This design was run with modified .lib files in place of the original ASAP7 PDK's. Gate delays, capacitances and power were changed (see the excerpt below), so these are not the results of the original ASAP7. The PDK's .lef, .gds and wire RC files are unchanged.

`config.mk`:
```
export PLATFORM = asap7
export DESIGN_NAME = dvi_timing_ctrl
export DESIGN_NICKNAME = d
export VERILOG_FILES = /design/src/rtl/dvi_timing_ctrl.sv
export SDC_FILE = /design/constraint.sdc
export NUM_CORES = 1
export LEC_CHECK = 0
export ABC_AREA = 1
export ABC_CLOCK_PERIOD_IN_PS = 865
export BUFFER_PORTS_ARGS = -buffer_cell BUFx2_ASAP7_75t_R
export CORE_MARGIN = 1
export CORE_UTILIZATION = 25
export CORNER = TC
export DETAILED_ROUTE_END_ITERATION = 16
export PLACE_DENSITY = 0.44
export RECOVER_POWER = 100
export SYNTH_ARGS = -nofsm -noshare
export SYNTH_HDL_FRONTEND = slang
export SYNTH_SLANG_ARGS = --single-unit
export TC_NLDM_LIB_FILES = /design/modified/asap7sc7p5t_AO_RVT_TT_nldm_211120.lib /design/modified/asap7sc7p5t_INVBUF_RVT_TT_nldm_220122.lib /design/modified/asap7sc7p5t_OA_RVT_TT_nldm_211120.lib /design/modified/asap7sc7p5t_SIMPLE_RVT_TT_nldm_211120.lib /design/modified/asap7sc7p5t_SEQ_RVT_TT_nldm_220123.lib
```
`constraint.sdc`:
```
# times in ps, capacitances in fF
create_clock -name CLK -period 865 [get_ports CLK]
set_clock_uncertainty 20 [all_clocks]
set_input_delay 43.25 -clock CLK [delete_from_list [all_inputs] [get_ports CLK]]
set_output_delay 43.25 -clock CLK [all_outputs]
set_load 5 [all_outputs]
```
`src/rtl/dvi_timing_ctrl.sv`:
```
// dvi_timing_ctrl: video timing sequencer for a DVI/TMDS transmitter.
// It generates programmable horizontal and vertical timing and fetches pixels
// from an upstream FIFO using a request/valid handshake. Fetched data is kept
// aligned with HS, VS and DE on the transmitter bus.
//
// Enable and disable take effect only at frame boundaries. When the source
// underflows, a black pixel is sent in place of the missing one and a sticky
// flag is set.
//
// Ports:
//   CLK           pixel clock
//   RESET         asynchronous active-high reset
//   ENABLE        run request (level-sensitive)
//   PIX_REQ       pixel request to the source (stage 1)
//   PIX_VALID     source has a pixel on PIX_RGB while PIX_REQ is high
//   PIX_RGB       {R,G,B} pixel from the source
//   TX_RED/GRN/BLU, TX_HS, TX_VS, TX_DE   transmitter bus (stage 2)
//   FRAME_START   one-cycle pulse with output pixel (0,0)
//   BUSY          sequencer not idle
//   UNDERFLOW     sticky source-underflow flag
//   UNDERFLOW_CLR clears UNDERFLOW; a simultaneous set takes priority
module dvi_timing_ctrl #(
  parameter int unsigned H_ACTIVE = 640,
  parameter int unsigned H_FP     = 16,
  parameter int unsigned H_SYNC   = 96,
  parameter int unsigned H_BP     = 48,
  parameter int unsigned V_ACTIVE = 480,
  parameter int unsigned V_FP     = 10,
  parameter int unsigned V_SYNC   = 2,
  parameter int unsigned V_BP     = 33,
  parameter logic        HS_ACT   = 1'b0,
  parameter logic        VS_ACT   = 1'b0
) (
  input  logic        CLK,
  input  logic        RESET,
  input  logic        ENABLE,
  output logic        PIX_REQ,
  input  logic        PIX_VALID,
  input  logic [23:0] PIX_RGB,
  output logic [7:0]  TX_RED,
  output logic [7:0]  TX_GRN,
  output logic [7:0]  TX_BLU,
  output logic        TX_HS,
  output logic        TX_VS,
  output logic        TX_DE,
  output logic        FRAME_START,
  output logic        BUSY,
  output logic        UNDERFLOW,
  input  logic        UNDERFLOW_CLR
);

  localparam int unsigned CNT_W   = 12;
  localparam int unsigned H_TOTAL = H_ACTIVE + H_FP + H_SYNC + H_BP;
  localparam int unsigned V_TOTAL = V_ACTIVE + V_FP + V_SYNC + V_BP;

  localparam logic [CNT_W-1:0] H_LAST    = CNT_W'(H_TOTAL - 1);
  localparam logic [CNT_W-1:0] V_LAST    = CNT_W'(V_TOTAL - 1);
  localparam logic [CNT_W-1:0] H_ACT_END = CNT_W'(H_ACTIVE);
  localparam logic [CNT_W-1:0] V_ACT_END = CNT_W'(V_ACTIVE);
  localparam logic [CNT_W-1:0] H_SYN_BEG = CNT_W'(H_ACTIVE + H_FP);
  localparam logic [CNT_W-1:0] H_SYN_END = CNT_W'(H_ACTIVE + H_FP + H_SYNC);
  localparam logic [CNT_W-1:0] V_SYN_BEG = CNT_W'(V_ACTIVE + V_FP);
  localparam logic [CNT_W-1:0] V_SYN_END = CNT_W'(V_ACTIVE + V_FP + V_SYNC);

  typedef enum logic [1:0] {
    ST_IDLE = 2'd0,
    ST_RUN  = 2'd1,
    ST_STOP = 2'd2
  } state_t;

  state_t           state;
  state_t           next_state;
  logic [CNT_W-1:0] h_cnt;
  logic [CNT_W-1:0] v_cnt;

  // stage-1 decode registers (PIX_REQ doubles as stage-1 de)
  logic s1_hs;
  logic s1_vs;
  logic s1_fs;

  logic running_c;
  logic frame_last_c;
  logic h_last_c;
  logic v_last_c;
  logic underflow_set_c;

  assign running_c       = (state != ST_IDLE);
  assign h_last_c        = (h_cnt == H_LAST);
  assign v_last_c        = (v_cnt == V_LAST);
  assign frame_last_c    = h_last_c && v_last_c;
  assign underflow_set_c = PIX_REQ && !PIX_VALID;

  // state register
  always_ff @(posedge CLK or posedge RESET) begin
    if (RESET) begin
      state <= ST_IDLE;
    end else begin
      state <= next_state;
    end
  end

  // next-state: STOP keeps the frame running until its last pixel
  always_comb begin
    next_state = state;
    case (state)
      ST_IDLE: if (ENABLE) next_state = ST_RUN;
      ST_RUN:  if (!ENABLE) next_state = ST_STOP;
      ST_STOP: begin
        if (ENABLE) begin
          next_state = ST_RUN;
        end else if (frame_last_c) begin
          next_state = ST_IDLE;
        end
      end
      default: next_state = ST_IDLE;
    endcase
  end

  // BUSY tracks the state register exactly, but as a flop of its own
  always_ff @(posedge CLK or posedge RESET) begin
    if (RESET) begin
      BUSY <= 1'b0;
    end else begin
      BUSY <= (next_state != ST_IDLE);
    end
  end

  // stage 0: raster counters, held at origin while idle
  always_ff @(posedge CLK or posedge RESET) begin
    if (RESET) begin
      h_cnt <= '0;
      v_cnt <= '0;
    end else if (!running_c) begin
      h_cnt <= '0;
      v_cnt <= '0;
    end else if (h_last_c) begin
      h_cnt <= '0;
      v_cnt <= v_last_c ? '0 : v_cnt + CNT_W'(1);
    end else begin
      h_cnt <= h_cnt + CNT_W'(1);
    end
  end

  // stage 1: request and sync decode from the counter value
  always_ff @(posedge CLK or posedge RESET) begin
    if (RESET) begin
      PIX_REQ <= 1'b0;
      s1_hs   <= 1'b0;
      s1_vs   <= 1'b0;
      s1_fs   <= 1'b0;
    end else begin
      PIX_REQ <= running_c && (h_cnt < H_ACT_END) && (v_cnt < V_ACT_END);
      s1_hs   <= running_c && (h_cnt >= H_SYN_BEG) && (h_cnt < H_SYN_END);
      s1_vs   <= running_c && (v_cnt >= V_SYN_BEG) && (v_cnt < V_SYN_END);
      s1_fs   <= running_c && (h_cnt == '0) && (v_cnt == '0);
    end
  end

  // stage 2: transmitter bus, data captured in the same cycle as DE
  always_ff @(posedge CLK or posedge RESET) begin
    if (RESET) begin
      TX_DE       <= 1'b0;
      TX_HS       <= ~HS_ACT;
      TX_VS       <= ~VS_ACT;
      FRAME_START <= 1'b0;
      TX_RED      <= '0;
      TX_GRN      <= '0;
      TX_BLU      <= '0;
    end else begin
      TX_DE       <= PIX_REQ;
      TX_HS       <= s1_hs ? HS_ACT : ~HS_ACT;
      TX_VS       <= s1_vs ? VS_ACT : ~VS_ACT;
      FRAME_START <= s1_fs;
      if (PIX_REQ && PIX_VALID) begin
        TX_RED <= PIX_RGB[23:16];
        TX_GRN <= PIX_RGB[15:8];
        TX_BLU <= PIX_RGB[7:0];
      end else begin
        TX_RED <= '0;
        TX_GRN <= '0;
        TX_BLU <= '0;
      end
    end
  end

  // sticky underflow; a set in the same cycle as a clear wins
  always_ff @(posedge CLK or posedge RESET) begin
    if (RESET) begin
      UNDERFLOW <= 1'b0;
    end else if (underflow_set_c) begin
      UNDERFLOW <= 1'b1;
    end else if (UNDERFLOW_CLR) begin
      UNDERFLOW <= 1'b0;
    end
  end

endmodule

```
`asap7_excerpts/config.mk`:
```
# Excerpt of asap7/config.mk
# The design's config.mk overrides what is set with ?=.
export DONT_USE_CELLS          = *x1p*_ASAP7* *xp*_ASAP7*
export DONT_USE_CELLS          += SDF* ICG*
export IO_PLACER_H             ?= M4
export IO_PLACER_V             ?= M5
export PLACE_DENSITY ?= 0.60
export MIN_ROUTING_LAYER       ?= M2
export MIN_CLK_ROUTING_LAYER   ?= M4
export MAX_ROUTING_LAYER       ?= M7
```
`asap7_excerpts/tech.lef`:
```
# Excerpt of asap7/lef/asap7_tech_1x_201209.lef
LAYER M1
  TYPE ROUTING ;
  DIRECTION VERTICAL ;
  PITCH 0.036 ;
  WIDTH 0.018 ;
END M1
LAYER M2
  TYPE ROUTING ;
  DIRECTION HORIZONTAL ;
  WIDTH 0.018 ;
  PITCH 0.045 0.036 ;
END M2
LAYER M3
  TYPE ROUTING ;
  DIRECTION VERTICAL ;
  PITCH 0.036 ;
  WIDTH 0.018 ;
END M3
LAYER M4
  TYPE ROUTING ;
  DIRECTION HORIZONTAL ;
  PITCH 0.048 ;
  WIDTH 0.024 ;
END M4
LAYER M5
  TYPE ROUTING ;
  DIRECTION VERTICAL ;
  PITCH 0.048 ;
  WIDTH 0.024 ;
END M5
LAYER M6
  TYPE ROUTING ;
  DIRECTION HORIZONTAL ;
  PITCH 0.064 ;
  WIDTH 0.032 ;
END M6
LAYER M7
  TYPE ROUTING ;
  DIRECTION VERTICAL ;
  PITCH 0.064 ;
  WIDTH 0.032 ;
  TYPE ROUTING ;
  DIRECTION VERTICAL ;
END M7
# Excerpt of asap7/lef/asap7sc7p5t_28_R_1x_220121a.lef
SITE asap7sc7p5t
  CLASS CORE ;
  SIZE 0.054 BY 0.270 ;
END asap7sc7p5t
```
`asap7_excerpts/setRC.tcl`:
```
# Excerpt of asap7/setRC.tcl
# kohm/um and fF/um, for estimates until the routed wires are extracted.
set_layer_rc -layer M2 -resistance 4.62311E-02 -capacitance 1.84542E-01
set_layer_rc -layer M3 -resistance 3.63251E-02 -capacitance 1.53955E-01
set_layer_rc -layer M4 -resistance 2.03083E-02 -capacitance 1.89434E-01
set_layer_rc -layer M5 -resistance 1.93005E-02 -capacitance 1.71593E-01
set_layer_rc -layer M6 -resistance 1.18619E-02 -capacitance 1.76146E-01
set_layer_rc -layer M7 -resistance 1.25311E-02 -capacitance 1.47030E-01
set_wire_rc -signal -resistance 3.23151E-02 -capacitance 1.73323E-01
set_wire_rc -clock -resistance 5.13971E-02 -capacitance 1.44549E-01
```
`asap7_excerpts/modified/cells.lib`:
```
/* modified .lib: these are not the original PDK's values */
/* Excerpt of the modified library that the flow read. Cells: for some kinds of gate, the type with
   the most instances after synthesis of the first run. Some cells of the worst setup path after
   synthesis of the first run are included. Delay tables are given for some arcs of that path, cut
   to the rows and columns near its slews and loads. Where several tables fit an arc's edges, the
   slowest sets its delay; tables that set no delay on this path are left out. The other tables are
   samples, cut to their first index points. Units and nominal conditions, the same in each file,
   are given once. Other cells, attributes and tables are omitted. */
/* /design/modified/asap7sc7p5t_AO_RVT_TT_nldm_211120.lib (modified) */
library (asap7sc7p5t_AO_RVT_TT_nldm_211120) {
  delay_model : table_lookup;
  capacitive_load_unit (1,ff);
  leakage_power_unit : "1pW";
  time_unit : "1ps";
  voltage_unit : "1V";
  nom_voltage : 0.7;
  lu_table_template (delay_template_7x7_x1) {
    variable_1 : input_net_transition;
    variable_2 : total_output_net_capacitance;
  }
  cell (AOI21x1_ASAP7_75t_R) {
    area : 0.11664;
    leakage_power () {
      value : 333.902;
    }
    pin (Y) {
      direction : output;
      function : "(!A1 * !B) + (!A2 * !B)";
      timing () {
        related_pin : "A1";
        timing_sense : negative_unate;
        timing_type : combinational;
        cell_rise (delay_template_7x7_x1) {
          index_1 ("5, 10, 20");
          index_2 ("0.36, 0.72, 1.44");
          values ( \
            "10.7734, 12.7882, 16.6595", \
            "12.4179, 14.4135, 18.308", \
            "14.8715, 17.2739, 21.6018" \
          );
        }
      }
    }
    pin (A1) {
      direction : input;
      capacitance : 1.12365;
      rise_capacitance : 1.10982;
      fall_capacitance : 1.12365;
    }
    pin (A2) {
      direction : input;
      capacitance : 0.972922;
      rise_capacitance : 0.972922;
      fall_capacitance : 0.97209;
    }
    pin (B) {
      direction : input;
      capacitance : 1.14571;
      rise_capacitance : 1.14571;
      fall_capacitance : 1.14372;
    }
  }
}
/* /design/modified/asap7sc7p5t_INVBUF_RVT_TT_nldm_220122.lib (modified) */
library (asap7sc7p5t_INVBUF_RVT_TT_nldm_211120) {
  lu_table_template (delay_template_7x7_x1) {
    variable_1 : input_net_transition;
    variable_2 : total_output_net_capacitance;
  }
  power_lut_template (power_template_7x7_x1) {
    variable_1 : input_transition_time;
    variable_2 : total_output_net_capacitance;
  }
  cell (BUFx12f_ASAP7_75t_R) {
    area : 0.26244;
    pin (Y) {
      direction : output;
      function : "A";
      timing () {
        related_pin : "A";
        timing_sense : positive_unate;
        timing_type : combinational;
        cell_rise (delay_template_7x7_x1) {
          index_1 ("20, 40, 80");
          index_2 ("11.52, 23.04, 46.08");
          values ( \
            "41.437, 49.6356, 64.8113", \
            "50.4184, 58.7827, 74.021", \
            "62.7962, 71.2237, 86.5492" \
          );
        }
      }
    }
    pin (A) {
      direction : input;
      capacitance : 3.2566;
      rise_capacitance : 3.2566;
      fall_capacitance : 3.25456;
    }
  }
  cell (BUFx2_ASAP7_75t_R) {
    area : 0.0729;
    leakage_power () {
      value : 261.938;
    }
    pin (Y) {
      direction : output;
      function : "A";
    }
    pin (A) {
      direction : input;
      capacitance : 0.742648;
      rise_capacitance : 0.742648;
      fall_capacitance : 0.74258;
    }
  }
  cell (INVx1_ASAP7_75t_R) {
    area : 0.04374;
    leakage_power () {
      value : 121.758;
    }
    pin (Y) {
      direction : output;
      function : "!A";
      internal_power () {
        related_pin : "A";
        rise_power (power_template_7x7_x1) {
          index_1 ("5, 10");
          index_2 ("0.72, 1.44");
          values ( \
            "0.086319, 0.0885775", \
            "0.0825283, 0.084659" \
          );
        }
      }
    }
    pin (A) {
      direction : input;
      capacitance : 0.799707;
      rise_capacitance : 0.799707;
      fall_capacitance : 0.799345;
    }
  }
  cell (INVx3_ASAP7_75t_R) {
    area : 0.0729;
    pin (Y) {
      direction : output;
      function : "!A";
      timing () {
        related_pin : "A";
        timing_sense : negative_unate;
        timing_type : combinational;
        cell_fall (delay_template_7x7_x1) {
          index_1 ("40, 80");
          index_2 ("2.88, 5.76");
          values ( \
            "27.0111, 37.1816", \
            "35.5721, 49.7195" \
          );
        }
      }
    }
    pin (A) {
      direction : input;
      capacitance : 2.27925;
      rise_capacitance : 2.2778;
      fall_capacitance : 2.27925;
    }
  }
}
/* /design/modified/asap7sc7p5t_OA_RVT_TT_nldm_211120.lib (modified) */
library (asap7sc7p5t_OA_RVT_TT_nldm_211120) {
  lu_table_template (delay_template_7x7_x1) {
    variable_1 : input_net_transition;
    variable_2 : total_output_net_capacitance;
  }
  cell (OAI21x1_ASAP7_75t_R) {
    area : 0.11664;
    leakage_power () {
      value : 346.01;
    }
    pin (Y) {
      direction : output;
      function : "(!A1 * !A2) + (!B)";
      timing () {
        related_pin : "B";
        timing_sense : negative_unate;
        timing_type : combinational;
        when : "(!A1 * A2)";
        cell_rise (delay_template_7x7_x1) {
          index_1 ("10, 20, 40");
          index_2 ("0.72, 1.44");
          values ( \
            "10.7196, 13.0078", \
            "14.1852, 17.3099", \
            "18.8696, 23.3213" \
          );
        }
      }
    }
    pin (A1) {
      direction : input;
      capacitance : 1.10128;
      rise_capacitance : 1.10128;
      fall_capacitance : 1.08608;
    }
    pin (A2) {
      direction : input;
      capacitance : 0.942972;
      rise_capacitance : 0.942972;
      fall_capacitance : 0.942898;
    }
    pin (B) {
      direction : input;
      capacitance : 1.23818;
      rise_capacitance : 1.23606;
      fall_capacitance : 1.23818;
    }
  }
}
/* /design/modified/asap7sc7p5t_SIMPLE_RVT_TT_nldm_211120.lib (modified) */
library (asap7sc7p5t_SIMPLE_RVT_TT_nldm_211120) {
  lu_table_template (delay_template_7x7_x1) {
    variable_1 : input_net_transition;
    variable_2 : total_output_net_capacitance;
  }
  power_lut_template (power_template_7x7_x1) {
    variable_1 : input_transition_time;
    variable_2 : total_output_net_capacitance;
  }
  cell (AND3x1_ASAP7_75t_R) {
    area : 0.08748;
    leakage_power () {
      value : 237.794;
    }
    pin (Y) {
      direction : output;
      function : "(A * B * C)";
      timing () {
        related_pin : "A";
        timing_sense : positive_unate;
        timing_type : combinational;
        cell_rise (delay_template_7x7_x1) {
          index_1 ("5, 10");
          index_2 ("0.72, 1.44, 2.88");
          values ( \
            "36.7974, 43.1518, 54.0191", \
            "38.9743, 45.4082, 56.1506" \
          );
        }
      }
      internal_power () {
        related_pin : "C";
        rise_power (power_template_7x7_x1) {
          index_1 ("5, 10");
          index_2 ("0.72, 1.44, 2.88");
          values ( \
            "0.0788428, 0.0822821, 0.0859786", \
            "0.0762502, 0.0795318, 0.0832505" \
          );
        }
      }
    }
    pin (A) {
      direction : input;
      capacitance : 0.690013;
      rise_capacitance : 0.689249;
      fall_capacitance : 0.690013;
    }
    pin (B) {
      direction : input;
      capacitance : 0.647028;
      rise_capacitance : 0.647028;
      fall_capacitance : 0.633088;
    }
    pin (C) {
      direction : input;
      capacitance : 0.646179;
      rise_capacitance : 0.646179;
      fall_capacitance : 0.630954;
    }
  }
  cell (NAND2x1_ASAP7_75t_R) {
    area : 0.08748;
    leakage_power () {
      value : 124.993;
    }
    pin (Y) {
      direction : output;
      function : "(!A) + (!B)";
    }
    pin (A) {
      direction : input;
      capacitance : 1.0991;
      rise_capacitance : 1.0991;
      fall_capacitance : 1.05891;
    }
    pin (B) {
      direction : input;
      capacitance : 1.09927;
      rise_capacitance : 1.09762;
      fall_capacitance : 1.09927;
    }
  }
  cell (NAND2x2_ASAP7_75t_R) {
    area : 0.1458;
    pin (Y) {
      direction : output;
      function : "(!A) + (!B)";
      timing () {
        related_pin : "B";
        timing_sense : negative_unate;
        timing_type : combinational;
        cell_rise (delay_template_7x7_x1) {
          index_1 ("10, 20, 40, 80, 160");
          index_2 ("1.44, 2.88");
          values ( \
            "13.2805, 17.216", \
            "17.3515, 21.8259", \
            "23.201, 29.2139", \
            "31.5116, 39.8582", \
            "43.4084, 54.8823" \
          );
        }
      }
    }
    pin (A) {
      direction : input;
      capacitance : 2.13348;
      rise_capacitance : 2.13348;
      fall_capacitance : 2.05077;
    }
    pin (B) {
      direction : input;
      capacitance : 2.26387;
      rise_capacitance : 2.26234;
      fall_capacitance : 2.26387;
    }
  }
  cell (NOR2x1_ASAP7_75t_R) {
    area : 0.08748;
    leakage_power () {
      value : 171.511;
    }
    pin (Y) {
      direction : output;
      function : "(!A * !B)";
    }
    pin (A) {
      direction : input;
      capacitance : 1.26171;
      rise_capacitance : 1.21432;
      fall_capacitance : 1.26171;
    }
    pin (B) {
      direction : input;
      capacitance : 1.28165;
      rise_capacitance : 1.28165;
      fall_capacitance : 1.27853;
    }
  }
  cell (NOR2x2_ASAP7_75t_R) {
    area : 0.1458;
    pin (Y) {
      direction : output;
      function : "(!A * !B)";
      timing () {
        related_pin : "B";
        timing_sense : negative_unate;
        timing_type : combinational;
        cell_fall (delay_template_7x7_x1) {
          index_1 ("20, 40, 80");
          index_2 ("2.88, 5.76, 11.52");
          values ( \
            "16.4395, 22.0183, 32.3819", \
            "21.7157, 28.9771, 40.2683", \
            "28.7587, 38.8122, 53.776" \
          );
        }
      }
    }
    pin (A) {
      direction : input;
      capacitance : 2.4328;
      rise_capacitance : 2.34693;
      fall_capacitance : 2.4328;
    }
    pin (B) {
      direction : input;
      capacitance : 2.58405;
      rise_capacitance : 2.58405;
      fall_capacitance : 2.57484;
    }
  }
  cell (OR3x1_ASAP7_75t_R) {
    area : 0.08748;
    leakage_power () {
      value : 209.427;
    }
    pin (Y) {
      direction : output;
      function : "(A) + (B) + (C)";
      timing () {
        related_pin : "A";
        timing_sense : positive_unate;
        timing_type : combinational;
        cell_rise (delay_template_7x7_x1) {
          index_1 ("5, 10");
          index_2 ("0.72, 1.44");
          values ( \
            "20.4892, 25.2021", \
            "23.0698, 27.7737" \
          );
        }
      }
    }
    pin (A) {
      direction : input;
      capacitance : 0.893179;
      rise_capacitance : 0.893179;
      fall_capacitance : 0.890012;
    }
    pin (B) {
      direction : input;
      capacitance : 0.835124;
      rise_capacitance : 0.818032;
      fall_capacitance : 0.835124;
    }
    pin (C) {
      direction : input;
      capacitance : 0.835555;
      rise_capacitance : 0.816869;
      fall_capacitance : 0.835555;
    }
  }
  cell (TIEHIx1_ASAP7_75t_R) {
    area : 0.04374;
    leakage_power () {
      value : 1.23633;
    }
    pin (H) {
      direction : output;
      function : "1";
    }
  }
  cell (XOR2x2_ASAP7_75t_R) {
    area : 0.16038;
    leakage_power () {
      value : 526.449;
    }
    pin (Y) {
      direction : output;
      function : "(A * !B) + (!A * B)";
      timing () {
        related_pin : "A";
        timing_sense : positive_unate;
        timing_type : combinational;
        when : "!B";
        cell_rise (delay_template_7x7_x1) {
          index_1 ("5, 10");
          index_2 ("1.44, 2.88");
          values ( \
            "36.2838, 42.4374", \
            "38.1839, 44.3332" \
          );
        }
      }
    }
    pin (A) {
      direction : input;
      capacitance : 0.985296;
      rise_capacitance : 0.897887;
      fall_capacitance : 0.985296;
    }
    pin (B) {
      direction : input;
      capacitance : 1.04007;
      rise_capacitance : 1.04007;
      fall_capacitance : 1.03184;
    }
  }
}
/* /design/modified/asap7sc7p5t_SEQ_RVT_TT_nldm_220123.lib (modified) */
library (asap7sc7p5t_SEQ_RVT_TT_nldm_220123) {
  lu_table_template (delay_template_7x7) {
    variable_1 : input_net_transition;
    variable_2 : total_output_net_capacitance;
  }
  power_lut_template (passive_power_template_7x1) {
    variable_1 : input_transition_time;
  }
  cell (DFFASRHQNx1_ASAP7_75t_R) {
    area : 0.37908;
    leakage_power () {
      value : 730.044;
    }
    pin (QN) {
      direction : output;
      function : "IQN";
      timing () {
        related_pin : "CLK";
        timing_sense : non_unate;
        timing_type : rising_edge;
        cell_rise (delay_template_7x7) {
          index_1 ("5, 10");
          index_2 ("2.88, 5.76");
          values ( \
            "80.602, 98.0948", \
            "82.7457, 100.24" \
          );
        }
      }
    }
    pin (CLK) {
      direction : input;
      capacitance : 0.476786;
      rise_capacitance : 0.476786;
      fall_capacitance : 0.474929;
      internal_power () {
        when : "(!D * !RESETN * !SETN * !QN)";
        rise_power (passive_power_template_7x1) {
          index_1 ("5, 10");
          values ( \
            "0.202931, 0.200722" \
          );
        }
      }
    }
    pin (D) {
      direction : input;
      capacitance : 0.578529;
      rise_capacitance : 0.578529;
      fall_capacitance : 0.575518;
    }
    pin (RESETN) {
      direction : input;
      capacitance : 0.761984;
      rise_capacitance : 0.761984;
      fall_capacitance : 0.759444;
    }
    pin (SETN) {
      direction : input;
      capacitance : 1.11183;
      rise_capacitance : 1.10956;
      fall_capacitance : 1.11183;
    }
    ff (IQN,IQNN) {
      clear : "!SETN";
      clocked_on : "CLK";
      next_state : "!D";
      preset : "!RESETN";
    }
  }
}
```
Results with the modified .lib:
* After elaboration in Yosys (flattened, before gate mapping) *
Index checks and enable logic that the tools add are counted.

operators by class
  multiplexer cells = 17
  $lt $le $gt $ge = 6
  equal/unequal tests = 5
  $add $sub $neg = 2
  reduce and logical (&&, ||, !) cells = 18

operators by type and width
  cell                                                                  count
  2-to-1 mux 12 bit                                                     5
  adder 12 x 1 -> 12 bit (second input constant)                        2
  == test 12 x 10 -> 1 bit (second input constant)                      2
  logical NOT 12 bit                                                    2
  less-than comparator 12 x 10 -> 1 bit (second input constant)         2
  less-than comparator 12 x 9 -> 1 bit (second input constant)          2
  2-to-1 mux 8 bit                                                      3
  greater-or-equal comparator 12 x 10 -> 1 bit (second input constant)  1
  greater-or-equal comparator 12 x 9 -> 1 bit (second input constant)   1
  logical AND 1 bit                                                     11
  2-to-1 mux 2 bit                                                      4
  case mux 2 bit (3 select lines)                                       1
  nonzero test 2 bit                                                    3
  2-to-1 mux 1 bit                                                      4
  == test 2 x 1 -> 1 bit (second input constant)                        1
  == test 2 bit (second input constant)                                 1
  logical NOT 2 bit                                                     1
  != test 2 x 1 -> 1 bit (second input constant)                        1
  logical NOT 1 bit                                                     1

word-level totals
  bits of input ports = 29
  logic and storage cells = 64
  register bits after elaboration = 60

* Logic depth before layout (Yosys ltp) *
Gate-level depths: netlist of the first run.

  depth in word-level cells = 6
  gate-level depth with buffers = 9

* Worst setup path after synthesis of the first run *
No wires, ideal clock.

  path type = reg2reg
  from = register h_cnt[4]
  to = register v_cnt[9]
  data required time = 811.3 ps
  buffers on the path = 1
  data arrival time = 352.1 ps
  period minus slack after synthesis = 405.8 ps
  setup slack = 459.2 ps
  cell stages (with the launch flop) = 10
  cell sequence = DFFASRHQNx1 > INVx3 > NAND2x2 > NOR2x2 > NAND2x2 > NOR2x2 > NOR2x2 > BUFx12f > NAND2x1 > OAI21x1

between the ends
  word-level cells in the longest chain between the ends = 2

RTL lines
  what                                     RTL line  text
  start, declared                          73        logic [CNT_W-1:0] h_cnt;
  start signal, assigned                   140       h_cnt <= h_cnt + CNT_W'(1);
  == test 12 x 10 -> 1 bit                 88        assign h_last_c = (h_cnt == H_LAST);
  != test 2 x 1 -> 1 bit (no source line)  --
  end signal, assigned                     138       v_cnt <= v_last_c ? '0 : v_cnt + CNT_W'(1);
  end, declared                            74        logic [CNT_W-1:0] v_cnt;

Every way passes these cells.
A chain may end at the register's enable or synchronous reset.

* Final worst setup path of the first run *
  from = register state[0]
  to = register h_cnt[8]

between the ends
  word-level cells in the longest chain between the ends = 2

RTL lines
  what                    RTL line  text
  start, declared         71        state_t state;
  start signal, assigned  98        state <= next_state;
  nonzero test 2 bit      87        assign running_c = (state != ST_IDLE);
  2-to-1 mux 12 bit       133       end else if (!running_c) begin

Every way passes these cells.

* Use of the excerpt's cells after synthesis of the first run *
cells by type
  library cell      count  total area (µm²)
  DFFASRHQNx1       60     22.745
  INVx1             58     2.537
  AND3x1            32     2.799
  NOR2x1            29     2.537
  NAND2x1           21     1.837
  OAI21x1           12     1.400
  AOI21x1           10     1.166
  NOR2x2            6      0.875
  XOR2x2            5      0.802
  NAND2x2           5      0.729
  BUFx2             5      0.364
  OR3x1             3      0.262
  INVx3             3      0.219
  BUFx12f           1      0.262
  TIEHIx1           1      0.044
  other types (10)  38     4.593
  total             289    43.171

* Worst setup path after synthesis of the first run, arc by arc *
No wires, ideal clock.

start of the path
  path type = reg2reg
  clock arrival at the launching flip-flop = 0.0 ps

arc by arc
  library cell  arc        edge in and out  input slew (ps)  load (fF)  cell delay (ps)
  DFFASRHQNx1   CLK -> QN  rise -> rise     0.0              5.28       93.0
  INVx3         A -> Y     rise -> fall     73.5             3.53       37.2
  NAND2x2       B -> Y     fall -> rise     42.8             2.58       28.7
  NOR2x2        B -> Y     rise -> fall     43.3             3.60       24.2
  NAND2x2       B -> Y     fall -> rise     25.4             2.58       22.8
  NOR2x2        B -> Y     rise -> fall     35.2             10.23      35.9
  NOR2x2        B -> Y     fall -> rise     53.7             3.95       28.2
  BUFx12f       A -> Y     rise -> rise     35.3             12.48      49.0
  NAND2x1       B -> Y     rise -> fall     28.1             1.24       17.7
  OAI21x1       B -> Y     fall -> rise     28.1             0.58       15.4

end of the path
  data arrival time = 352.1 ps
  data required time = 811.3 ps
  setup slack = 459.2 ps

Results with the modified .lib:
==> results of run 1 <==
-- routing by layer --
| metal | global-route usage, % | vias to the layer above | routed length (um) |
|---|---|---|---|
| M1 | - | 1244 | - |
| M2 | 10.9 | 1714 | 374 |
| M3 | 9.76 | 102 | 403 |
| M4 | 1.96 | 25 | 73 |
| M5 | 1.77 | 0 | 23 |
| M6 | 0 | 0 | 0 |
| M7 | 0 | - | 0 |
-- cells by family (layout without fill, tap and decap cells) --
family / Yosys count / in the layout / synth area share [%]
other: 1 / 60 / 0.101
XOR/XNOR: 5 / 5 / 1.86
AO/OA/AOI/OAI: 34 / 34 / 8.71
flip-flops: 60 / 60 / 52.7
AND/OR/NAND/NOR: 120 / 120 / 28.5
buffers and inverters: 69 / 218 / 8.11
-- repair_timing --
item,in CTS,in global routing
resized for setup,0,0
endpoints found under the hold margin,66,0
hold buffers,79,0
-- sequential cells by signal, summed over array words and instances, names as in the netlist, 2 cells and up --
name and cells:
h_cnt 12, v_cnt 12, TX_BLU 8, TX_GRN 8, TX_RED 8, state 2
-- worst max-delay path, stage by stage (launching register included) --
cell         delay, ps
DFFASRHQNx1        104
NAND2x1            123
INVx1              165
NOR2x1             122
AND3x1              82
-- metrics by stage --
step	cell area (sq um)	power (mW)	setup WS (ps)	hold WS, ps
3_5_place_dp	52.4	0.0753	401	31.4
2_1_floorplan	45.8	0.0689	332	19.3
5_1_grt	59.5	0.145	191	6.93
6_report	59.5	0.139	219	13.3
3_3_place_gp	52.4	0.0752	405	31.0
4_1_cts	59.9	0.141	351	8.15
-- power breakdown --
group / internal, mW / switching [mW] / total (mW)
sequential: 0.0434 / 0.00273 / 0.0462
combinational: 0.0112 / 0.0214 / 0.0327
clock: 0.0277 / 0.0320 / 0.0597
total: 0.0823 / 0.0562 / 0.139
-- final timing paths --
path	from	endpoint	slack, ps	cells after the start
setup / recovery	state[0]	h_cnt[8]	219	4
hold / removal	ENABLE	state[0]	13	5
setup reg to reg	state[0]	h_cnt[8]	219	4
hold reg to reg	s1_hs	TX_HS	30	0
max in group asynchronous	RESET	TX_VS	287	5
min in group asynchronous	RESET	h_cnt[7]	142	4
-- synthesized netlist by cell type (all sizes together) --
library cell	instances	area, sq um
XOR2	5	0.802
NAND3	10	1.60
NOR2	35	3.41
AND2	3	0.262
OA21	3	0.306
NOR3	5	0.802
OAI22	1	0.146
AO21	7	0.612
AND3	32	2.80
OR4	1	0.102
BUF	6	0.627
AOI21	10	1.17
TIEHI	1	0.0437
AO22	1	0.131
NAND2	26	2.57
DFFASRHQN	60	22.7
OAI21	12	1.40
AND4	5	0.510
INV	63	2.87
OR3	3	0.262
-- final cells by class --
cell class,count,area [sq um]
Sequential cell,60,22.7
Clock buffer,15,1.66
Inverter,63,2.84
Timing Repair Buffer,139,10.1
Clock inverter,1,0.0875
Multi-Input combinational cell,159,16.7
Tap cell,96,2.80
Fill cell,841,110
Tie cell,60,2.62
==> summary.txt, run 1 <==
Route
  – Final wirelength: 874 um
  – 1st-iter DRT viols: 58
  – DRC viols: 0
  – Drt wl/cell: 1.47 um
  – Via density: 5.20
  – Antenna-violating nets left: 0
  – Total number of vias: 3,085
  – First-pass DRT Iterations: 3

Clock network
  – CTS tree: done
  – Root Buffer: BUFx4
  – CTS H-tree depth: 3
  – Sink Count: 60
  – Clock-pin slew on the worst setup and hold paths: 38 ps
  – Number of buffers created by CTS: 9
  – CTS Buffer Depth: 2
  – Worst skew pair latency: 129 ps
  – Setup Buffers After CTS: 0

Logic synthesis
  – Post-synthesis sequential area ratio: 52.7%
  – Synth Instances: 289
  – Syn_area_per_cell: 0.149 sq um
  – Seq cells post-synth: 60
  – Post-synthesis cell area: 43.2 sq um
  – Yosys warns: 1
  – Post-synth cell types: 25

Floorplan
  – Row Count: 48
  – Chip Height: 15.1 um
  – Die width: 15.1 um
  – CORE AREA: 169 sq um
  – Starting Density: 25.5%
  – Die area: 229 sq um
  – IO Pins: 60

STA
  – Setup TNS: 0 ps
  – Fmax: 1.55 GHz
  – Post-route minimum period: 646 ps
  – Period utilization: 74.7%
  – Relative slew slack: -101%
  – Worst slew pin tran: 644 ps
  – Final hold violations: 0
  – RSZ-0062 raised after global routing: no
  – # setup viols final: 0
  – Pins Over Slew Limit: 67

Placement
  – Dpl cells: 498
  – PortBufs: 59
  – Gpl congestion: 0.533
  – Final HPWL DP: 617 um

Layout
  – Area Growth Syn to Fin: 37.9%
  – # diodes: 0
  – Post-layout util: 35.2%
  – Most common cell after layout, fill and taps aside: BUFx2
  – Non-Filler Instances: 593
  – Layout cell share with drive strength beyond 1: 35.6%
  – Total Nets Final: 521
  – Most frequent cells in the layout: BUFx2, DFFASRHQNx1, TIEHIx1

GRT
  – Tot GR Track Use: 4.98%
  – Vias in the first global route: 3,066
  – First-pass GRT wire length: 1.47 mm
  – Total global routing overflow: 0
  – Largest net degree at the start of global routing: 40

Worst hold path
  – Hold Crit Class: in -> reg

Run
  – Max-cap violations: 0

Setup path
  – Critical path arrival: 728 ps
  – Startpoint Class: register
  – CP endpoint kind: register
  – Worst-path maximum fanout: 16
  – Crit Path Category: reg -> reg
  – Required @ worst endpoint: 947 ps

Run status
  – Failing checks: max-slew violations
  – Status: complete, but fails checks

Pwr
  – Power density over the cells: 2330 nW/um^2
  – Max IR drop VDD: 0.602 mV
  – Leak Pwr: 86.8 nW
Power figures use the tool's default switching activity.
==> run 2: changes to the inputs <==
--- a/config.mk
+++ b/config.mk
@@ -5,14 +5,14 @@
 export SDC_FILE = /design/constraint.sdc
 export NUM_CORES = 1
 export LEC_CHECK = 0
-export ABC_AREA = 1
-export ABC_CLOCK_PERIOD_IN_PS = 865
+export ABC_AREA = 0
+export ABC_CLOCK_PERIOD_IN_PS = 590
 export BUFFER_PORTS_ARGS = -buffer_cell BUFx2_ASAP7_75t_R
 export CORE_MARGIN = 1
 export CORE_UTILIZATION = 25
 export CORNER = TC
 export DETAILED_ROUTE_END_ITERATION = 16
-export PLACE_DENSITY = 0.44
+export PLACE_DENSITY = 0.46
 export RECOVER_POWER = 100
 export SYNTH_ARGS = -nofsm -noshare
 export SYNTH_HDL_FRONTEND = slang
==> constraint.sdc (replaced) <==
# times in ps, capacitances in fF
create_clock -name CLK -period 590 [get_ports CLK]
set_clock_uncertainty 20 [all_clocks]
set_input_delay 29.5 -clock CLK [delete_from_list [all_inputs] [get_ports CLK]]
set_output_delay 29.5 -clock CLK [all_outputs]
set_load 5 [all_outputs]
Results with the modified .lib:
==> summary.txt, run 2 <==
Floorplan
  – Starting Density: 25.6% (was 25.5%)
  – IO Pins: 60 (unchanged)
  – Die width: 14.4 um (was 15.1 um)
  – CORE AREA: 150 sq um (was 169 sq um)
  – Die area: 207 sq um (was 229 sq um)
  – Row Count: 45 (was 48)
  – Chip Height: 14.4 um (was 15.1 um)

Logic synthesis
  – Yosys top cell area share: 59.2% (was 52.7%)
  – Post-synthesis cell area: 38.4 sq um (was 43.2 sq um)
  – Adder-Cell Fraction of Synth Area: 0% (unchanged)
  – Syn_area_per_cell: 0.154 sq um (was 0.149 sq um)
  – Main combinational cell family by area after synthesis: simple AND/OR/NAND/NOR gates (unchanged)
  – Area leader, netlist: DFFASRHQNx1 (unchanged)
  – Synth Instances: 249 (was 289)
  – Async S/R FF share, synth: 100% (unchanged)
  – Commonest cells post-synth: DFFASRHQNx1, INVx1, AND3x1 (unchanged)
  – Yosys warns: 1 (unchanged)
  – Post-synthesis sequential area ratio: 59.2% (was 52.7%)
  – Most instantiated library cell after synthesis: DFFASRHQNx1 (unchanged)
  – Post-synthesis simple-gate area fraction: 24.7% (was 28.5%)
  – Top area cells in the synthesized netlist: DFFASRHQNx1, AND3x1, INVx1 (unchanged)
  – Seq cells post-synth: 60 (unchanged)
  – Ys flop type: DFFASRHQNx1 (unchanged)
  – Compound-Gate Fraction of Synth Area: 6.07% (was 8.71%)
  – Post-synth cell types: 26 (was 25)
  – Xor and xnor area share after synthesis: 2.50% (was 1.86%)

Clock network
  – CTS tree: done (unchanged)
  – Clock-pin slew on the worst setup and hold paths: 39 ps (was 38 ps)
  – Root Buffer: BUFx4 (unchanged)
  – CTS H-tree depth: 3 (unchanged)
  – Sink Count: 60 (unchanged)
  – Worst skew pair latency: 129 ps (about the same)
  – Number of buffers created by CTS: 9 (unchanged)
  – Setup Buffers After CTS: 0 (unchanged)
  – CTS Buffer Depth: 2 (unchanged)

Setup path
  – CP peak stage delay: 140 ps (was 165 ps)
  – Cell repeated most along the worst path: OR5x1
  – Crit Path Category: reg -> reg (unchanged)
  – CP Cell Sequence: OR5x1 -> OR5x1 -> AND2x2 -> OR5x1 -> OAI21x1 (was NAND2x1 -> INVx1 -> NOR2x1 -> AND3x1)
  – Critical path arrival: 648 ps (was 728 ps)
  – CP endpoint kind: register (unchanged)
  – Required @ worst endpoint: 674 ps (was 947 ps)
  – Worst-path maximum fanout: 11 (was 16)
  – Startpoint Class: register (unchanged)
  – CP max stage cell: OR5x1 (was INVx1)

Placement
  – Final HPWL DP: 559 um (was 617 um)
  – Placed inst area: 48.4 sq um (was 52.4 sq um)
  – Gpl congestion: 0.532 (was 0.533)
  – PortBufs: 59 (unchanged)
  – Pre-CTS setup slack: 36.8 ps (was 401 ps)

STA
  – Period utilization: 95.7% (was 74.7%)
  – Final hold violations: 0 (unchanged)
  – Relative slew slack: -115% (was -101%)
  – Worst Slack Setup Final: 25.5 ps (was 219 ps)
  – Setup TNS: 0 ps (unchanged)
  – Worst slew pin tran: 687 ps (was 644 ps)
  – RSZ-0062 raised after global routing: no (unchanged)
  – Post-route minimum period: 565 ps (was 646 ps)
  – Fmax: 1.77 GHz (was 1.55 GHz)
  – Pins Over Slew Limit: 42 (was 67)
  – # setup viols final: 0 (unchanged)

Run status
  – Status: complete, but fails checks (unchanged)
  – Failing checks: max-slew violations (unchanged)

Layout
  – Most common cell after layout, fill and taps aside: BUFx2 (unchanged)
  – Design Area, Final: 56.0 sq um (was 59.5 sq um)
  – Most frequent cells in the layout: BUFx2, DFFASRHQNx1, TIEHIx1 (unchanged)
  – Fill cell count: 775 (was 841)
  – Largest regs: h_cnt (12), v_cnt (12) (unchanged)
  – Multi-input logic area: 12.7 sq um (was 16.7 sq um)
  – Register area: 22.7 sq um (unchanged)
  – Area Growth Syn to Fin: 45.6% (was 37.9%)
  – Post-layout util: 37.3% (was 35.2%)
  – # diodes: 0 (unchanged)
  – Total Nets Final: 492 (was 521)
  – Layout cell share with drive strength beyond 1: 41.5% (was 35.6%)

Route
  – M4 Routed Length: 66 um (was 73 um)
  – DRC viols: 0 (unchanged)
  – WL M3: 367 um (was 403 um)
  – Final wirelength: 817 um (was 874 um)
  – Total number of vias: 2,985 (was 3,085)
  – Via density: 5.35 (was 5.20)
  – First-pass DRT Iterations: 2 (was 3)
  – M2 wire length: 358 um (was 374 um)
  – 1st-iter DRT viols: 74 (was 58)
  – Drt wl/cell: 1.46 um (was 1.47 um)
  – Antenna-violating nets left: 0 (unchanged)

Worst hold path
  – Hold Crit Class: in -> reg (unchanged)

Pwr
  – Power density over the cells: 4170 nW/um^2 (was 2330 nW/um^2)
  – Overall Power: 234 uW (was 139 uW)
  – Leak Pwr: 86.3 nW (was 86.8 nW)
  – Max IR drop VDD: 1.00 mV (was 0.602 mV)

GRT
  – Tot GR Track Use: 4.99% (was 4.98%)
  – Vias in the first global route: 2,864 (was 3,066)
  – Total global routing overflow: 0 (unchanged)
  – First-pass GRT wire length: 1.34 mm (was 1.47 mm)
  – Largest net degree at the start of global routing: 42 (was 40)

Run
  – Max-cap violations: 0 (unchanged)
run 2: cell types whose count changed after synthesis, sizes merged, moves of 5 or more:
cell and change:
OR5 +5, INV -14, NOR3 -5, OR3 +9
NOR2 -30, OR2 +5, AND3 +10, NAND3 -10
AOI21 -9, NAND2 -15
run 2: logic make-up after synthesis:
logic type | Yosys count
AOI/OAI and AO/OA | 21
xor gates and xnor gates | 6
buffers and inverters | 58
DFF | 60
other | 1
and+or+nand+nor | 103
run 2: timing repair:
action / CTS / global route
resized for setup: 0 / 0
hold endpoints to repair: 68 / 1
hold buffers: 81 / 1
run 2: worst max-delay path: cells and delay by family, from the launching register on:
| family | cells | cell delay, ps |
|---|---|---|
| AND/OR/NAND/NOR | 4 | 414 |
| flip-flops | 1 | 87 |
| AO/OA/AOI/OAI | 1 | 17 |
run 2: report_power, final:
group,total (mW),switching (mW),leakage (nW),internal (mW)
Clock,0.0900,0.0463,4.44,0.0437
Sequential,0.0751,0.00583,23.4,0.0693
Combinational,0.0685,0.0430,58.5,0.0255
run 2: cell type report:
class                           count  area share [%]
Sequential cell                    60            40.6
Tap cell                           90            4.69
Clock buffer                       15            3.13
Inverter                           49            3.86
Clock inverter                      1           0.130
Multi-Input combinational cell    130            22.7
Tie cell                           60            4.69
Timing Repair Buffer              153            20.2
run 2: per-layer routing:
| layer | part of all wire [%] | track usage [%] | vias to the layer above |
|---|---|---|---|
| M1 | - | - | 1188 |
| M2 | 44 | 11.6 | 1653 |
| M3 | 45 | 9.22 | 117 |
| M4 | 8.1 | 1.93 | 27 |
| M5 | 2.9 | 1.82 | 0 |
| M6 | 0 | 0 | 0 |
| M7 | 0 | 0 | - |
run 2: path summary, 6_finish.rpt:
path / start / endpoint / slack (ps) / cells past startpoint
setup / recovery: h_cnt[3] / v_cnt[2] / 25 / 5
hold / removal: ENABLE / state[0] / 14 / 5
setup reg to reg: h_cnt[3] / v_cnt[2] / 25 / 5
hold reg to reg: s1_vs / TX_VS / 30 / 0
max in group asynchronous: RESET / TX_RED[0] / 76 / 5
min in group asynchronous: RESET / s1_hs / 131 / 4
run 2: stage by stage:
step                      hold slack [ps]  cells
after global routing                 8.98    558
final                                13.9    558
after floorplan                      6.00    308
after global placement               30.9    460
after CTS                            1.20    557
after detailed placement             31.7    460
==> run 3: changes to the inputs <==
--- a/config.mk
+++ b/config.mk
@@ -7,12 +7,13 @@
 export LEC_CHECK = 0
 export ABC_AREA = 0
 export ABC_CLOCK_PERIOD_IN_PS = 590
-export BUFFER_PORTS_ARGS = -buffer_cell BUFx2_ASAP7_75t_R
 export CORE_MARGIN = 1
 export CORE_UTILIZATION = 25
 export CORNER = TC
 export DETAILED_ROUTE_END_ITERATION = 16
-export PLACE_DENSITY = 0.46
+export DONT_BUFFER_PORTS = 1
+export GPL_TIMING_DRIVEN = 0
+export PLACE_DENSITY = 0.42
 export RECOVER_POWER = 100
 export SYNTH_ARGS = -nofsm -noshare
 export SYNTH_HDL_FRONTEND = slang
Results with the modified .lib:
==> summary.txt, run 3 (same netlist as run 2, synthesis figures left out) <==
Layout
  – # diodes: 0 (unchanged)
  – Register area: 22.7 sq um (unchanged)
  – Largest regs: h_cnt (12), v_cnt (12) (unchanged)
  – Multi-input logic area: 12.8 sq um (was 12.7 sq um)
  – Layout cell share with drive strength beyond 1: 37.9% (was 41.5%)
  – Most common cell after layout, fill and taps aside: BUFx2 (unchanged)
  – Total Nets Final: 467 (was 492)
  – Fill cell count: 754 (was 775)
  – Area Growth Syn to Fin: 40.7% (was 45.6%)
  – Most frequent cells in the layout: BUFx2, DFFASRHQNx1, TIEHIx1 (unchanged)

STA
  – Fmax: 1.78 GHz (was 1.77 GHz)
  – # setup viols final: 0 (unchanged)
  – Final hold violations: 0 (unchanged)
  – RSZ-0062 raised after global routing: no (unchanged)
  – Setup TNS: 0 ps (unchanged)
  – Worst slew pin tran: 249 ps (was 687 ps)
  – Pins Over Slew Limit: 0 (was 42)
  – Relative slew slack: 22.2% (was -115%)
  – Post-route minimum period: 563 ps (was 565 ps)
  – Period utilization: 95.5% (was 95.7%)
  – Worst Slack Setup Final: 26.7 ps (was 25.5 ps)
  – Worst Hold Margin: 9.55 ps (was 13.9 ps)

Floorplan
  – Die width: 14.4 um (unchanged)
  – IO Pins: 60 (unchanged)
  – Starting Density: 25.6% (unchanged)
  – Row Count: 45 (unchanged)
  – CORE AREA: 150 sq um (unchanged)
  – Chip Height: 14.4 um (unchanged)
  – Die area: 207 sq um (unchanged)

Setup path
  – Critical path arrival: 650 ps (was 648 ps)
  – Crit Path Category: reg -> reg (unchanged)
  – Startpoint Class: register (unchanged)
  – R2R cell count: 6 (was 5)
  – Flop2flop setup slack: 27 ps (was 25 ps)
  – Required @ worst endpoint: 677 ps (was 674 ps)
  – Worst r2r dst: v_cnt[11] (was v_cnt[2])
  – CP endpoint kind: register (unchanged)
  – Worst-path maximum fanout: 10 (was 11)
  – RR Startpoint: h_cnt[1] (was h_cnt[3])

Clock network
  – Worst skew pair latency: 130 ps (was 129 ps)
  – Number of buffers created by CTS: 9 (unchanged)
  – CTS tree: done (unchanged)
  – CTS Buffer Depth: 2 (unchanged)
  – Clock-pin slew on the worst setup and hold paths: 37 ps (was 39 ps)
  – Sink Count: 60 (unchanged)
  – Root Buffer: BUFx4 (unchanged)
  – CTS H-tree depth: 3 (unchanged)

Placement
  – Final HPWL DP: 555 um (was 559 um)
  – Gpl congestion: 0.535 (was 0.532)
  – Pre-CTS setup slack: -10.6 ps (was 36.8 ps)
  – PortBufs: 0 (was 59)

Pwr
  – Power density over the cells: 4200 nW/um^2 (was 4170 nW/um^2)
  – Max IR drop VDD: 0.911 mV (was 1.00 mV)
  – Leak Pwr: 80.6 nW (was 86.3 nW)

GRT
  – Total global routing overflow: 0 (unchanged)
  – First-pass GRT wire length: 1.36 mm (was 1.34 mm)
  – Tot GR Track Use: 5.17% (was 4.99%)
  – Vias in the first global route: 2,733 (was 2,864)
  – Largest net degree at the start of global routing: 31 (was 42)

Route
  – Total number of vias: 2,906 (was 2,985)
  – Via density: 5.45 (was 5.35)
  – Final wirelength: 837 um (was 817 um)
  – Drt wl/cell: 1.57 um (was 1.46 um)
  – Antenna-violating nets left: 0 (unchanged)
  – First-pass DRT Iterations: 4 (was 2)
  – DRC viols: 0 (unchanged)
  – 1st-iter DRT viols: 44 (was 74)

Worst hold path
  – Hold depth: 4 (was 5)
  – Hold_sp: PIX_VALID (was ENABLE)
  – Worst-case hold path end point: TX_BLU[0] (was state[0])
  – Hold Crit Class: in -> reg (unchanged)

Run
  – Max-cap violations: 0 (unchanged)

Run status
  – Status: finished clean (was complete, but fails checks)
## run 3: layer usage
layer  wire length (um)  part of all wire, %  track usage [%]
M2                  367                   44             11.9
M3                  380                   45             9.48
M4                   59                  7.0             1.74
M5                   30                  3.6             2.31
M6                    0                    0                0
M7                    0                    0                0
## run 3: worst max-delay path, cell delays in order (launching register included)
cell and delay, ps:
DFFASRHQNx1 112, OR5x1 93, OR5x1 93, BUFx6f 65, OR3x1 59, XOR2x2 62, AND2x2 35
## run 3: per-stage QoR
stage | area [sq um] | instances | power [mW] | utilization (%)
floorplan | 41.0 | 308 | 0.121 | -
global placement | 43.6 | 398 | 0.127 | 29.0
detailed placement | 44.1 | 400 | 0.128 | 29.4
CTS | 53.5 | 520 | 0.230 | 35.6
global route | 54.1 | 533 | 0.238 | 36.0
finish | 54.1 | 533 | 0.227 | 36.0
## run 3: report_power, final
group / internal, mW / switching [mW] / leakage (nW) / total, mW
clock network: 0.0415 / 0.0475 / 4.24 / 0.0890
logic: 0.0215 / 0.0388 / 53.0 / 0.0604
registers: 0.0692 / 0.00855 / 23.4 / 0.0778
total: 0.132 / 0.0949 / 80.6 / 0.227
## run 3: worst max-delay path by stage
stage / from / cells after the start / endpoint
4_1_cts: h_cnt[1] / 6 / v_cnt[11]
5_1_grt: h_cnt[1] / 6 / v_cnt[11]
3_3_place_gp: RESET / 1 / TX_VS
2_1_floorplan: h_cnt[0] / 6 / v_cnt[11]
3_5_place_dp: h_cnt[0] / 6 / v_cnt[11]
6_report: h_cnt[1] / 6 / v_cnt[11]
## run 3: timing repair
action / CTS / global route
endpoints found under the hold margin: 88 / 6
setup buffers: 2 / 0
endpoints found under the setup margin: 4 / 0
hold buffers: 102 / 13
gates resized for setup: 0 / 0
## run 3: cell type report
type	instances	share of cell area (%)
buffer	9	1.35
clock buffer	15	3.15
sequential	60	42.0
multi-input combinational	130	23.6
tap	90	4.85
timing repair buffer	119	16.0
tie	60	4.85
clock inverter	1	0.135
inverter	49	3.96
